$ cat config.mk
export PLATFORM = asap7
export DESIGN_NAME = burst_rr_arbiter
export DESIGN_NICKNAME = d
export VERILOG_FILES = /design/src/rtl/burst_rr_arbiter.sv
export SDC_FILE = /design/constraint.sdc
export NUM_CORES = 1
export LEC_CHECK = 0
export ABC_AREA = 1
export ABC_CLOCK_PERIOD_IN_PS = 518
export BUFFER_PORTS_ARGS = -buffer_cell BUFx2_ASAP7_75t_R
export CAP_MARGIN = 20
export CORE_MARGIN = 1.5
export CORE_UTILIZATION = 49
export CORNER = TC
export DETAILED_ROUTE_END_ITERATION = 8
export PLACE_DENSITY = 0.94
export SLEW_MARGIN = 25
export SYNTH_ARGS = -nofsm -noshare
export SYNTH_HDL_FRONTEND = slang
export SYNTH_SLANG_ARGS = --single-unit
$ cat constraint.sdc
# times in ps, capacitances in fF
create_clock -name CLK -period 518 [get_ports CLK]
set_input_delay 103.6 -clock CLK [delete_from_list [all_inputs] [get_ports CLK]]
set_output_delay 103.6 -clock CLK [all_outputs]
set_load 0.5 [all_outputs]
$ cat src/rtl/burst_rr_arbiter.sv
// Burst-limited round-robin merger of WIDTH FWFT source FIFOs into one output FIFO.
// Adds per-source enable, record locking via HOLD_REQ with timeout, and a word counter.
module burst_rr_arbiter #(
    parameter int WIDTH        = 8,
    parameter int DATA_BITS    = 32,
    parameter int HOLD_TIMEOUT = 255
) (
    input  logic                       CLK,
    input  logic                       nRST,
    input  logic [WIDTH-1:0]           WRITE_REQ,
    input  logic [WIDTH-1:0]           HOLD_REQ,
    input  logic [WIDTH*DATA_BITS-1:0] DATA_IN,
    output logic [WIDTH-1:0]           READ_GRANT,
    input  logic [WIDTH-1:0]           SRC_ENABLE,
    input  logic [7:0]                 BURST_LIMIT,
    input  logic                       CNT_CLR,
    input  logic                       READY_OUT,
    output logic                       WRITE_OUT,
    output logic [DATA_BITS-1:0]       DATA_OUT,
    output logic [3:0]                 GRANT_ID,
    output logic                       BUSY,
    output logic                       HOLD_TO_ERR,
    output logic [31:0]                WORD_COUNT
);

    // state  | meaning
    // IDLE   | pick next enabled requester after last_id; no word moves
    // GRANT  | GRANT_ID owns the output until release
    localparam logic [0:0] ST_IDLE  = 1'b0;
    localparam logic [0:0] ST_GRANT = 1'b1;

    logic [0:0]           state;
    logic [3:0]           last_id;
    logic [7:0]           burst_cnt;
    logic [7:0]           hold_cnt;

    logic [WIDTH-1:0]     cand;
    logic [WIDTH-1:0]     gnt_mask;
    logic                 any_cand;
    logic                 hi_found;
    logic [3:0]           lo_id;
    logic [3:0]           hi_id;
    logic [3:0]           next_id;
    logic                 cur_req;
    logic                 cur_hold;
    logic                 cur_en;
    logic [DATA_BITS-1:0] cur_data;
    logic [7:0]           burst_inc;
    logic [7:0]           hold_inc;
    logic                 xfer;
    logic                 hold_wait;
    logic                 timeout;
    logic                 release_now;

    // Lowest candidate above last_id wins; otherwise wrap to the lowest candidate overall.
    always_comb begin
        cand     = WRITE_REQ & SRC_ENABLE;
        any_cand = 1'b0;
        hi_found = 1'b0;
        lo_id    = '0;
        hi_id    = '0;
        for (int i = WIDTH - 1; i >= 0; i--) begin
            if (cand[i]) begin
                any_cand = 1'b1;
                lo_id    = 4'(i);
                if (4'(i) > last_id) begin
                    hi_found = 1'b1;
                    hi_id    = 4'(i);
                end
            end
        end
        next_id = hi_found ? hi_id : lo_id;
    end

    always_comb begin
        gnt_mask = '0;
        cur_data = '0;
        for (int i = 0; i < WIDTH; i++) begin
            gnt_mask[i] = (GRANT_ID == 4'(i));
            if (gnt_mask[i]) begin
                cur_data = DATA_IN[i*DATA_BITS +: DATA_BITS];
            end
        end
        cur_req  = |(WRITE_REQ & gnt_mask);
        cur_hold = |(HOLD_REQ & gnt_mask);
        cur_en   = |(SRC_ENABLE & gnt_mask);
    end

    // A held record keeps flowing even if its source gets disabled mid-record.
    always_comb begin
        burst_inc   = (burst_cnt == 8'hFF) ? burst_cnt : burst_cnt + 8'd1;
        hold_inc    = hold_cnt + 8'd1;
        xfer        = (state == ST_GRANT) && READY_OUT && cur_req && (cur_hold || cur_en);
        hold_wait   = (state == ST_GRANT) && READY_OUT && cur_hold && !cur_req;
        timeout     = hold_wait && (hold_inc == 8'(HOLD_TIMEOUT));
        release_now = 1'b0;
        if (state == ST_GRANT) begin
            if (cur_hold) begin
                release_now = timeout;
            end else begin
                release_now = !cur_req
                            || (READY_OUT && !cur_en)
                            || (xfer && (BURST_LIMIT != 8'd0) && (burst_inc == BURST_LIMIT));
            end
        end
        READ_GRANT = xfer ? gnt_mask : '0;
    end

    always_ff @(posedge CLK) begin
        if (!nRST) begin
            state       <= ST_IDLE;
            last_id     <= 4'(WIDTH - 1);
            GRANT_ID    <= '0;
            burst_cnt   <= '0;
            hold_cnt    <= '0;
            WRITE_OUT   <= 1'b0;
            DATA_OUT    <= '0;
            HOLD_TO_ERR <= 1'b0;
            WORD_COUNT  <= '0;
        end else begin
            WRITE_OUT <= xfer;
            if (xfer) begin
                DATA_OUT <= cur_data;
            end
            if (CNT_CLR) begin
                WORD_COUNT <= '0;
            end else if (WRITE_OUT) begin
                WORD_COUNT <= WORD_COUNT + 32'd1;
            end
            if (timeout) begin
                HOLD_TO_ERR <= 1'b1;
            end else if (CNT_CLR) begin
                HOLD_TO_ERR <= 1'b0;
            end
            case (state)
                ST_IDLE: begin
                    if (any_cand) begin
                        GRANT_ID  <= next_id;
                        burst_cnt <= '0;
                        hold_cnt  <= '0;
                        state     <= ST_GRANT;
                    end
                end
                ST_GRANT: begin
                    if (xfer) begin
                        burst_cnt <= burst_inc;
                        hold_cnt  <= '0;
                    end else if (hold_wait) begin
                        hold_cnt <= hold_inc;
                    end
                    if (release_now) begin
                        state   <= ST_IDLE;
                        last_id <= GRANT_ID;
                    end
                end
                default: state <= ST_IDLE;
            endcase
        end
    end

    assign BUSY = (state == ST_GRANT);

endmodule

==> results by group, run 1 <==
Synthesis
  – Most numerous cell in the Yosys netlist: INVx1
  – Area share of fa/ha/maj cells after synthesis: 0%
  – Yosys top cell area share: a little over a quarter
  – Largest family of logic cells by synthesized area: compound AO/OA/AOI/OAI gates
  – Predominant post-synthesis flop cell: DFFHQNx1
  – Post-synthesis simple-gate area fraction: a little under 30%
  – Sequential share of the synthesized area: between 20% and 30%
  – Post-synth ARST share: 0%
  – YS warnings: 1
  – Mean Syn Cell Area: between 0.1 and 0.15 um2
  – Seq cells post-synth: 89
  – Area contributors post-synth: DFFHQNx1, AO32x1, NOR2x1, OA21x2, INVx1
  – XOR/XNOR share of the synthesized area: 1.64%
  – Mapped Area: 98.0 um2
  – Synth Instances: 870
  – Compound-Gate Fraction of Synth Area: 31.5%
  – Most frequent cells after synthesis: INVx1, AO32x1, DFFHQNx1, NOR2x1, OA21x2
  – Net count after synthesis: 1162
  – Distinct cells, synth: 37
  – Post-synth top area cell: DFFHQNx1

Die
  – Initial cell density of the core: 50.5%
  – DIE AREA: about 290 um2
  – IO Count: between 300 and 400
  – DIE WIDTH: 17.1 um
  – DIE HEIGHT: roughly 17 um
  – Core ar.: 194 um2
  – Rows: 51

CTS
  – CTS max path bufs: 2
  – Clock transition at path regs: about 27 ps
  – Clk Latency, worst-skew pair: about 66 ps
  – Root Driver: BUFx4
  – CTS tree: done
  – Num CTS Buffers: 9
  – # H-tree levels: 3
  – Clock sink count: about 90

Pwr
  – Pwr dens: 6020 nW/um2
  – Peak VDD IR: 1710 uV
  – Leakage dissipation: ~120 nW
  – Tot Pwr: about 0.76 mW

STA
  – Final Critical Period: ~500 ps
  – Final Hold Viols: 0
  – Worst Tran Pin Value: roughly 200 ps
  – Setup ws final: between 15 and 20 ps
  – Total Neg Setup Slack: 0 ps
  – Final setup fails: 0
  – Unrepaired setup endpoints after global routing: no
  – Final Slew Violations: 0
  – Relative slew slack: 36.8%
  – Final period util: slightly below 100%
  – Setup Skew: 4.47 ps
  – Highest Clock Rate: about 2000 MHz

Global routing
  – GRT Total Usage: between 10% and 20%
  – Largest net degree at the start of global routing: 64
  – First-pass GRT wire length: roughly 5300 um
  – GRT overflow: 0
  – Vias in the first global route: between 9000 and 10000

Route
  – DRC Markers: 0
  – Post-route ant nets: 0
  – Routed vias/inst: about 7.9
  – Drt total wl: about 3600 um
  – Iter 0 DRT Violations: roughly 320
  – Via Count: ~10000
  – DRT Pass-1 Iters: 4
  – Routed WL per cell: about 2.8 um

Place
  – Placed Cells: approximately 1300
  – PortBufs: ~370
  – Place WS: 34.4 ps
  – Placement Cell Area: about 120 um2
  – Placer Congestion: roughly 0.66
  – HPWL Detailed: slightly below 3000 um

Cells and area
  – Share of cells above drive strength 1: between 40% and 50%
  – N_diodes: 0
  – Fillers: just over 1000
  – Finished layout cell area: 126 um2
  – Layout Nets: 1498
  – Final std cells w/o fill: 1312
  – Layout area overhead: 28.9%

Worst setup path
  – Type of origin of the critical path: flop
  – Crit Path Max Fanout: 13
  – Crit Path Class: flop to primary output
  – Critical Path RT: 414 ps
  – CP Capture Type: primary output
  – Worst EP arrival: between 300 and 400 ps

Run status
  – Outcome: finished, final reports clean

Hold path
  – Worst Hold Class: flop to flop

Run
  – MaxCap Viol Count: 0
==> worst paths after layout <==
kind | startpoint | end | slack (ps) | cells after the start
setup reg to reg | GRANT_ID[0]$_SDFFE_PN0P_ | hold_cnt[0]$_SDFFE_PN0P_ | 63 | 14
hold reg to reg | WORD_COUNT[16]$_SDFFE_PP0P_ | WORD_COUNT[16]$_SDFFE_PP0P_ | 53 | 1
hold / removal | WORD_COUNT[16]$_SDFFE_PP0P_ | WORD_COUNT[16]$_SDFFE_PP0P_ | 53 | 1
setup / recovery | GRANT_ID[0]$_SDFFE_PN0P_ | READ_GRANT[5] | 17 | 11
==> where the power goes <==
group          internal, mW  switching, mW
registers             0.235         0.0164
clock network        0.0707         0.0708
logic                 0.170          0.198
==> cells in the final DEF (no fill, tap or decap), types with 8 or more instances in the layout <==
| cell type | n |
|---|---|
| AND2x2 | 38 |
| AND3x1 | 49 |
| AND4x1 | 14 |
| AO21x1 | 47 |
| AO22x1 | 8 |
| AO32x1 | 109 |
| AOI21x1 | 14 |
| BUFx2 | 370 |
| BUFx3 | 11 |
| BUFx4 | 9 |
| DFFHQNx1 | 87 |
| INVx1 | 129 |
| NAND2x1 | 51 |
| NAND3x1 | 10 |
| NOR2x1 | 75 |
| OA211x2 | 12 |
| OA21x2 | 61 |
| OAI21x1 | 21 |
| OR4x1 | 32 |
==> final cells by class <==
type | instances | area (um2) | area share (%)
multi-input cells | 587 | 61.1 | 48.4
tie cells | 1 | 0.0437 | 0.0346
well taps | 102 | 2.97 | 2.36
repair buffers | 380 | 27.9 | 22.1
clock inverters | 2 | 0.190 | 0.150
clock buffers | 13 | 1.84 | 1.45
inverters | 138 | 6.25 | 4.95
flip-flops and latches | 89 | 26.0 | 20.6
==> layer usage <==
layer | wire length, um | global-route usage (%) | up-vias
M1 | - | - | 3799
M2 | 1100 | 29.0 | 5128
M3 | 1470 | 24.7 | 1188
M4 | 717 | 8.72 | 271
M5 | 324 | 7.79 | 4
M6 | 1 | 0 | 0
M7 | 0 | 0 | -
==> sequential cells by signal (all words and copies together) (netlist names) <==
name         flops
last_id          3
WORD_COUNT      32
HOLD_TO_ERR      1
BUSY             1
burst_cnt        8
WRITE_OUT        1
hold_cnt         8
DATA_OUT        32
GRANT_ID         3
==> logic make-up (layout without fill, tap and decap cells) <==
family | after synthesis | in the layout
compound gates | 280 | 280
xor+xnor | 10 | 10
buf+inv | 194 | 533
flops | 89 | 89
other cells | 1 | 1
simple gates | 296 | 297
==> what timing repair did <==
item	4_1_cts	5_1_grt
resized for setup	2	0
hold buffers	0	0
pin swaps	1	1
setup endpoints to repair	8	8
setup buffers	0	2
gates cloned	0	1
==> stage by stage <==
stage	util, %	hold slack, ps
6_report	65.1	53.2
4_1_cts	64.9	53.2
3_3_place_gp	63.8	52.6
2_1_floorplan	-	51.4
3_5_place_dp	63.8	53.7
5_1_grt	65.1	54.1
==> critical path, cell delays in order, from the launching register on <==
cell and delay, ps:
DFFHQNx1 68, BUFx3 40, NOR2x2 30, NAND2x1 30
NOR2x1 16, NOR2x1 14, NAND2x1 11, NOR2x1 19
AND2x4 24, NOR2x2 21, AND2x2 31, BUFx2 20
Power figures use the tool's default switching activity.
==> inputs of run 2 (changes only) <==
--- a/config.mk
+++ b/config.mk
@@ -14,6 +14,7 @@
 export CORNER = TC
 export DETAILED_ROUTE_END_ITERATION = 8
 export PLACE_DENSITY = 0.94
+export RECOVER_POWER = 100
 export SLEW_MARGIN = 25
 export SYNTH_ARGS = -nofsm -noshare
 export SYNTH_HDL_FRONTEND = slang
==> results by group, run 2 (synthesis gave the netlist of run 1 again) <==
Worst setup path
  – Critical Path Start: GRANT_ID[0]$_SDFFE_PN0P_
  – Worst EP arrival: 397 ps (about the same)
  – Sequence of cells on the critical path: BUFx3 -> NOR2x2 -> NAND2x1 -> NOR2x1 -> NOR2x1 -> NAND2x1 -> NOR2x1 -> AND2x4 -> NOR2x2 -> AND2x2 -> BUFx2
  – Crit Path Class: flop to primary output
  – CP max stage delay: 67 ps (about the same)
  – Reg-to-Reg End: hold_cnt[5]$_SDFFE_PN0P_
  – R2r setup slk: 20 ps (-43 ps)
  – Worst r2r src: GRANT_ID[0]$_SDFFE_PN0P_
  – Slowest cell on the critical path: DFFHQNx1
  – CP Capture Type: primary output
  – Critical Path Sink: READ_GRANT[5]
  – Worst reg2reg path depth: 16 (+2)
  – Critical Path RT: 414 ps (about the same)
  – Crit Path Max Fanout: 13 (unchanged)
  – Critical path's most frequent cell: NOR2x1
  – Type of origin of the critical path: flop

STA
  – Relative slew slack: 37.8% (+0.93 points)
  – Final Slew Violations: 0 (unchanged)
  – Highest Clock Rate: 2000 MHz (about the same)
  – Final Hold Viols: 0 (unchanged)
  – Unrepaired setup endpoints after global routing: no
  – Final Critical Period: 501 ps (-0.259 ps)
  – Worst Tran Pin Value: 199 ps (-2.98 ps)
  – Total Neg Setup Slack: 0 ps (unchanged)
  – Final setup fails: 0 (unchanged)
  – Setup Skew: 4.60 ps (+0.131 ps)
  – Setup ws final: 16.9 ps (+0.259 ps)
  – Final period util: 96.7% (about the same)

Route
  – Post-route ant nets: 0 (unchanged)
  – Drt total wl: 3620 um (+0.14%)
  – Via Count: 10400 (+0.096%)
  – Routed vias/inst: 7.93 (about the same)
  – Iter 0 DRT Violations: 309 (-3.7%)
  – DRT Pass-1 Iters: 4 (unchanged)
  – Routed WL per cell: 2.76 um (+0.14%)
  – DRC Markers: 0 (unchanged)

Run
  – MaxCap Viol Count: 0 (unchanged)

Cells and area
  – Area occupied by registers: 26.0 um2 (unchanged)
  – Fillers: 1013 (+0.50%)
  – Commonest non-fill, non-tap cell in the layout: BUFx2
  – N_diodes: 0 (unchanged)
  – Biggest regs: DATA_OUT (32), WORD_COUNT (32)
  – Area taken by multi-input logic gates: 61.0 um2 (-0.19%)
  – Layout area overhead: 28.6%
  – Layout Nets: 1498 (unchanged)
  – Leading cell types in the layout, fill and taps excluded: BUFx2, INVx1, AO32x1, DFFHQNx1, NOR2x1
  – Share of cells above drive strength 1: 44.1% (-0.41 points)

Die
  – DIE HEIGHT: 17.1 um (unchanged)
  – IO Count: 371 (unchanged)
  – Rows: 51 (unchanged)
  – DIE WIDTH: 17.1 um (unchanged)
  – Core ar.: 194 um2 (unchanged)
  – Initial cell density of the core: 50.5% (unchanged)
  – DIE AREA: 294 um2 (unchanged)

Place
  – HPWL Detailed: 2950 um (unchanged)
  – Place WS: 34.4 ps (unchanged)
  – Placer Congestion: 0.656 (unchanged)
  – PortBufs: 369 (unchanged)

Pwr
  – Clock Power Share: 18.7% (about the same)
  – Switching part of the total: 37.5% (about the same)
  – Pwr dens: 6010 nW/um2 (about the same)
  – Peak VDD IR: 1700 uV (-0.24%)
  – Leakage dissipation: 115 nW (-0.49%)
  – Net Switching: 0.284 mW (-0.33%)
  – Sequential Power Share: 33.1% (about the same)
  – Int Power: 0.474 mW (-0.29%)
  – Comb pwr share: 48.1% (-0.2 points)

Global routing
  – GRT Total Usage: 14.1% (unchanged)
  – Vias in the first global route: 9473 (unchanged)
  – First-pass GRT wire length: 5290 um (unchanged)
  – GRT overflow: 0 (unchanged)
  – Largest net degree at the start of global routing: 64 (unchanged)

Run status
  – Outcome: finished, final reports clean

CTS
  – CTS max path bufs: 2 (unchanged)
  – Clk Latency, worst-skew pair: 67 ps (about the same)
  – Root Driver: BUFx4
  – Clock sink count: 89 (unchanged)
  – Num CTS Buffers: 9 (unchanged)
  – # H-tree levels: 3 (unchanged)
  – Clock transition at path regs: 27 ps (about the same)
  – CTS tree: done

Hold path
  – HP Start: WORD_COUNT[16]$_SDFFE_PP0P_
  – Worst Hold Class: flop to flop
==> run 2: worst min-delay path by stage <==
stage / endpoint / cells past startpoint
after floorplan: WORD_COUNT[16]$_SDFFE_PP0P_ / 1
after global placement: WORD_COUNT[16]$_SDFFE_PP0P_ / 1
after detailed placement: WORD_COUNT[16]$_SDFFE_PP0P_ / 1
after CTS: WORD_COUNT[16]$_SDFFE_PP0P_ / 1
after global routing: WORD_COUNT[16]$_SDFFE_PP0P_ / 1
final: WORD_COUNT[16]$_SDFFE_PP0P_ / 1
==> run 2: worst max-delay path, delay by kind of cell (launching register included) <==
kind | cells | cell delay [ps]
and+or+nand+nor | 9 | 197
DFF | 1 | 67
buffers and inverters | 2 | 60
==> run 2: final cells by class <==
class | instances | share of cell area, %
well taps | 102 | 2.36
tie cells | 1 | 0.0347
repair buffers | 380 | 22.1
multi-input cells | 587 | 48.4
clock buffers | 13 | 1.46
flip-flops and latches | 89 | 20.6
clock inverters | 2 | 0.150
inverters | 138 | 4.88
==> run 2: timing repair <==
item                                   CTS  global route
gates resized for setup                  2             0
hold buffers                             0             0
setup endpoints to repair                8             8
endpoints found under the hold margin    0             0
pin swaps                                1             1
setup buffers                            0             2
gates cloned                             0             1
==> run 2: metal layers <==
layer	vias to the layer above	routed length [um]	global-route usage, %
M2	5105	1080	29.0
M5	2	330	7.79
M3	1229	1470	24.7
M7	-	0	0
M1	3799	-	-
M4	265	727	8.72
M6	0	2	0
==> run 2: power groups by stage <==
stage,clock network (mW),logic [mW],registers (mW)
floorplan,0,0.289,0.255
global placement,0,0.355,0.259
detailed placement,0,0.359,0.260
CTS,0.143,0.361,0.251
global route,0.148,0.377,0.252
finish,0.142,0.365,0.251
==> run 2: metrics by stage <==
step / utilization (%) / std cells / power (mW) / hold slack [ps] / cell area, um2
after detailed placement: 63.8 / 1294 / 0.619 / 53.7 / 124
after global placement: 63.8 / 1294 / 0.615 / 52.6 / 124
after floorplan: - / 870 / 0.544 / 51.4 / 98.0
after global routing: 64.9 / 1312 / 0.777 / 54.1 / 126
final: 64.9 / 1312 / 0.758 / 53.2 / 126
after CTS: 64.9 / 1309 / 0.754 / 53.2 / 126
==> inputs of run 3 (changes only) <==
--- a/config.mk
+++ b/config.mk
@@ -10,10 +10,11 @@
 export BUFFER_PORTS_ARGS = -buffer_cell BUFx2_ASAP7_75t_R
 export CAP_MARGIN = 20
 export CORE_MARGIN = 1.5
-export CORE_UTILIZATION = 49
+export CORE_UTILIZATION = 50
 export CORNER = TC
+export CTS_BUF_LIST = BUFx2_ASAP7_75t_R
 export DETAILED_ROUTE_END_ITERATION = 8
-export PLACE_DENSITY = 0.94
+export PLACE_DENSITY = 0.95
 export RECOVER_POWER = 100
 export SLEW_MARGIN = 25
 export SYNTH_ARGS = -nofsm -noshare
==> results by group, run 3 (synthesis gave the netlist of run 1 again) <==
STA
  – Highest Clock Rate: 2000 MHz (+0.20%)
  – Final Slew Violations: 0 (unchanged)
  – Final Critical Period: 500 ps (-1.01 ps)
  – Setup Skew: 8.17 ps (+3.57 ps)
  – Hold Worst Slack: 51.8 ps (-1.37 ps)
  – Final setup fails: 0 (unchanged)
  – Final Hold Viols: 0 (unchanged)
  – Final period util: 96.5% (-0.19 points)
  – Total Neg Setup Slack: 0 ps (unchanged)
  – Relative slew slack: 39.8% (+2.1 points)
  – Worst Tran Pin Value: 193 ps (-6.56 ps)
  – Unrepaired setup endpoints after global routing: no

Cells and area
  – Layout area overhead: 28.2%
  – N_diodes: 0 (unchanged)
  – Commonest non-fill, non-tap cell in the layout: BUFx2
  – Layout Nets: 1500 (+0.13%)
  – Fillers: 988 (-2.5%)
  – Leading cell types in the layout, fill and taps excluded: BUFx2, INVx1, AO32x1, DFFHQNx1, NOR2x1
  – Biggest regs: DATA_OUT (32), WORD_COUNT (32)
  – Share of cells above drive strength 1: 44.4% (+0.22 points)
  – Post-layout util: 65.2% (+0.27 points)

Worst setup path
  – CP Capture Type: primary output
  – Crit path max-delay family: simple AND/OR/NAND/NOR gates
  – Worst EP arrival: 396 ps (about the same)
  – Crit Path Max Fanout: 12 (-1)
  – Critical Path RT: 414 ps (about the same)
  – Critical path's most frequent cell: NOR2x1
  – CP max stage delay: 86 ps (+18 ps)
  – Type of origin of the critical path: flop
  – Sequence of cells on the critical path: BUFx3 -> NAND3x1 -> NOR2x1 -> NOR2x1 -> NAND2x1 -> OAI21x1 -> NOR2x2 -> AND2x2 -> BUFx2
  – Critical path buffers and inverters: 2 (unchanged)
  – Crit Path Class: flop to primary output
  – Slowest cell on the critical path: DFFHQNx2

Place
  – HPWL Detailed: 2990 um (+1.5%)
  – Placer Congestion: 0.641 (-2.2%)
  – PortBufs: 369 (unchanged)

Global routing
  – GRT overflow: 0 (unchanged)
  – GRT Total Usage: 14.2% (+0.047 points)
  – First-pass GRT wire length: 5120 um (-3.3%)
  – Vias in the first global route: 9539 (+0.70%)
  – Largest net degree at the start of global routing: 53 (-17%)

Route
  – Post-route ant nets: 0 (unchanged)
  – DRC Markers: 0 (unchanged)
  – Via Count: 10310 (-0.87%)
  – DRT Pass-1 Iters: 4 (unchanged)
  – Iter 0 DRT Violations: 352 (+14%)
  – Drt total wl: 3590 um (-0.69%)
  – Routed vias/inst: 7.84 (-1.1%)
  – Routed WL per cell: 2.73 um (-0.92%)

Die
  – Rows: 51 (unchanged)
  – DIE AREA: 289 um2 (-1.7%)
  – DIE HEIGHT: 17.0 um (-0.83%)
  – Initial cell density of the core: 50.9% (+0.39 points)
  – IO Count: 371 (unchanged)
  – Core ar.: 193 um2 (-0.77%)
  – DIE WIDTH: 17.0 um (-0.83%)

Pwr
  – Clock Power Share: 13.8% (-4.9 points)
  – Pwr dens: 5740 nW/um2 (-4.6%)
  – Sequential Power Share: 34.5% (+1.4 points)
  – Tot Pwr: 0.720 mW (-5.0%)
  – Peak VDD IR: 2420 uV (+42%)
  – Leakage dissipation: 115 nW (-0.67%)
  – Switching part of the total: 40.4% (+3.0 points)
  – Int Power: 0.429 mW (-9.4%)
  – Comb pwr share: 51.7% (+3.6 points)
  – Net Switching: 0.291 mW (+2.5%)

CTS
  – Num CTS Buffers: 9 (unchanged)
  – CTS max path bufs: 2 (unchanged)
  – Post-CTS Hold Buffers: 0 (unchanged)
  – # H-tree levels: 3 (unchanged)
  – Clk Latency, worst-skew pair: 71 ps (+5 ps)
  – Clock sink count: 89 (unchanged)
  – Clock transition at path regs: 48 ps (+21 ps)
  – Root Driver: BUFx2
  – CTS tree: done

Run status
  – Outcome: finished, final reports clean

Hold path
  – Worst Hold Class: flop to flop

Run
  – MaxCap Viol Count: 0 (unchanged)
==> run 3: changes by cell type in the layout (fill, tap and decap cells not counted), sizes merged <==
cell  previous run  this run
INV            140       144
BUF            393       392
==> run 3: metrics by stage <==
step | setup WS, ps | instances | cell area, um2
global route | 4.21 | 1315 | 126
CTS | 3.82 | 1313 | 126
finish | 17.9 | 1315 | 126
global placement | 61.3 | 1297 | 124
detailed placement | 57.0 | 1297 | 124
floorplan | 112 | 870 | 98.0
==> run 3: worst register-to-register path: stages, from the launching register on <==
cell	delay [ps]
DFFHQNx2	86
BUFx3	39
NAND3x1	33
NOR2x1	18
NOR2x1	13
NAND2x1	15
OAI21x1	32
NOR2x2	35
BUFx2	57
NOR2x2	39
AND2x2	52
INVx4	17
NOR2x1	12
AO21x1	16
AND2x2	19
==> run 3: repair_timing <==
item / 4_1_cts / 5_1_grt
resized for setup: 2 / 2
endpoints found under the setup margin: 6 / 8
pin swaps: 0 / 0
setup buffers: 0 / 1
cloned: 0 / 1
==> run 3: cell type report <==
cell class,instances,area [um2],share of cell area (%)
inverters,138,6.21,4.95
multi-input cells,587,61.1,48.6
clock inverters,6,0.525,0.418
well taps,102,2.97,2.37
flip-flops and latches,89,26.0,20.7
clock buffers,10,0.729,0.581
tie cells,1,0.0437,0.0348
repair buffers,382,28.1,22.3
==> run 3: per-layer routing <==
metal / track usage, % / vias up / wire length (um)
M1: - / 3804 / -
M2: 28.8 / 4988 / 1040
M3: 24.8 / 1237 / 1440
M4: 10.3 / 259 / 777
M5: 6.65 / 14 / 327
M6: 0 / 8 / 10
M7: 0 / - / 1
==> run 3: power groups by stage <==
| stage | sequential (mW) | combinational [mW] | clock [mW] |
|---|---|---|---|
| 6_report | 0.248 | 0.372 | 0.0997 |
| 5_1_grt | 0.249 | 0.384 | 0.106 |
| 4_1_cts | 0.248 | 0.366 | 0.101 |
| 3_5_place_dp | 0.258 | 0.364 | 0 |
| 3_3_place_gp | 0.258 | 0.360 | 0 |
| 2_1_floorplan | 0.255 | 0.289 | 0 |
==> run 3: path summary, 6_finish.rpt <==
kind	to	start	slack, ps	depth (start not counted)
worst min-delay path	WORD_COUNT[4]$_SDFFE_PP0P_	WORD_COUNT[4]$_SDFFE_PP0P_	52	1
worst min register to register	WORD_COUNT[4]$_SDFFE_PP0P_	WORD_COUNT[4]$_SDFFE_PP0P_	52	1
worst max-delay path	READ_GRANT[0]	GRANT_ID[2]$_SDFFE_PN0P_	18	9
worst max register to register	hold_cnt[5]$_SDFFE_PN0P_	GRANT_ID[2]$_SDFFE_PN0P_	20	14
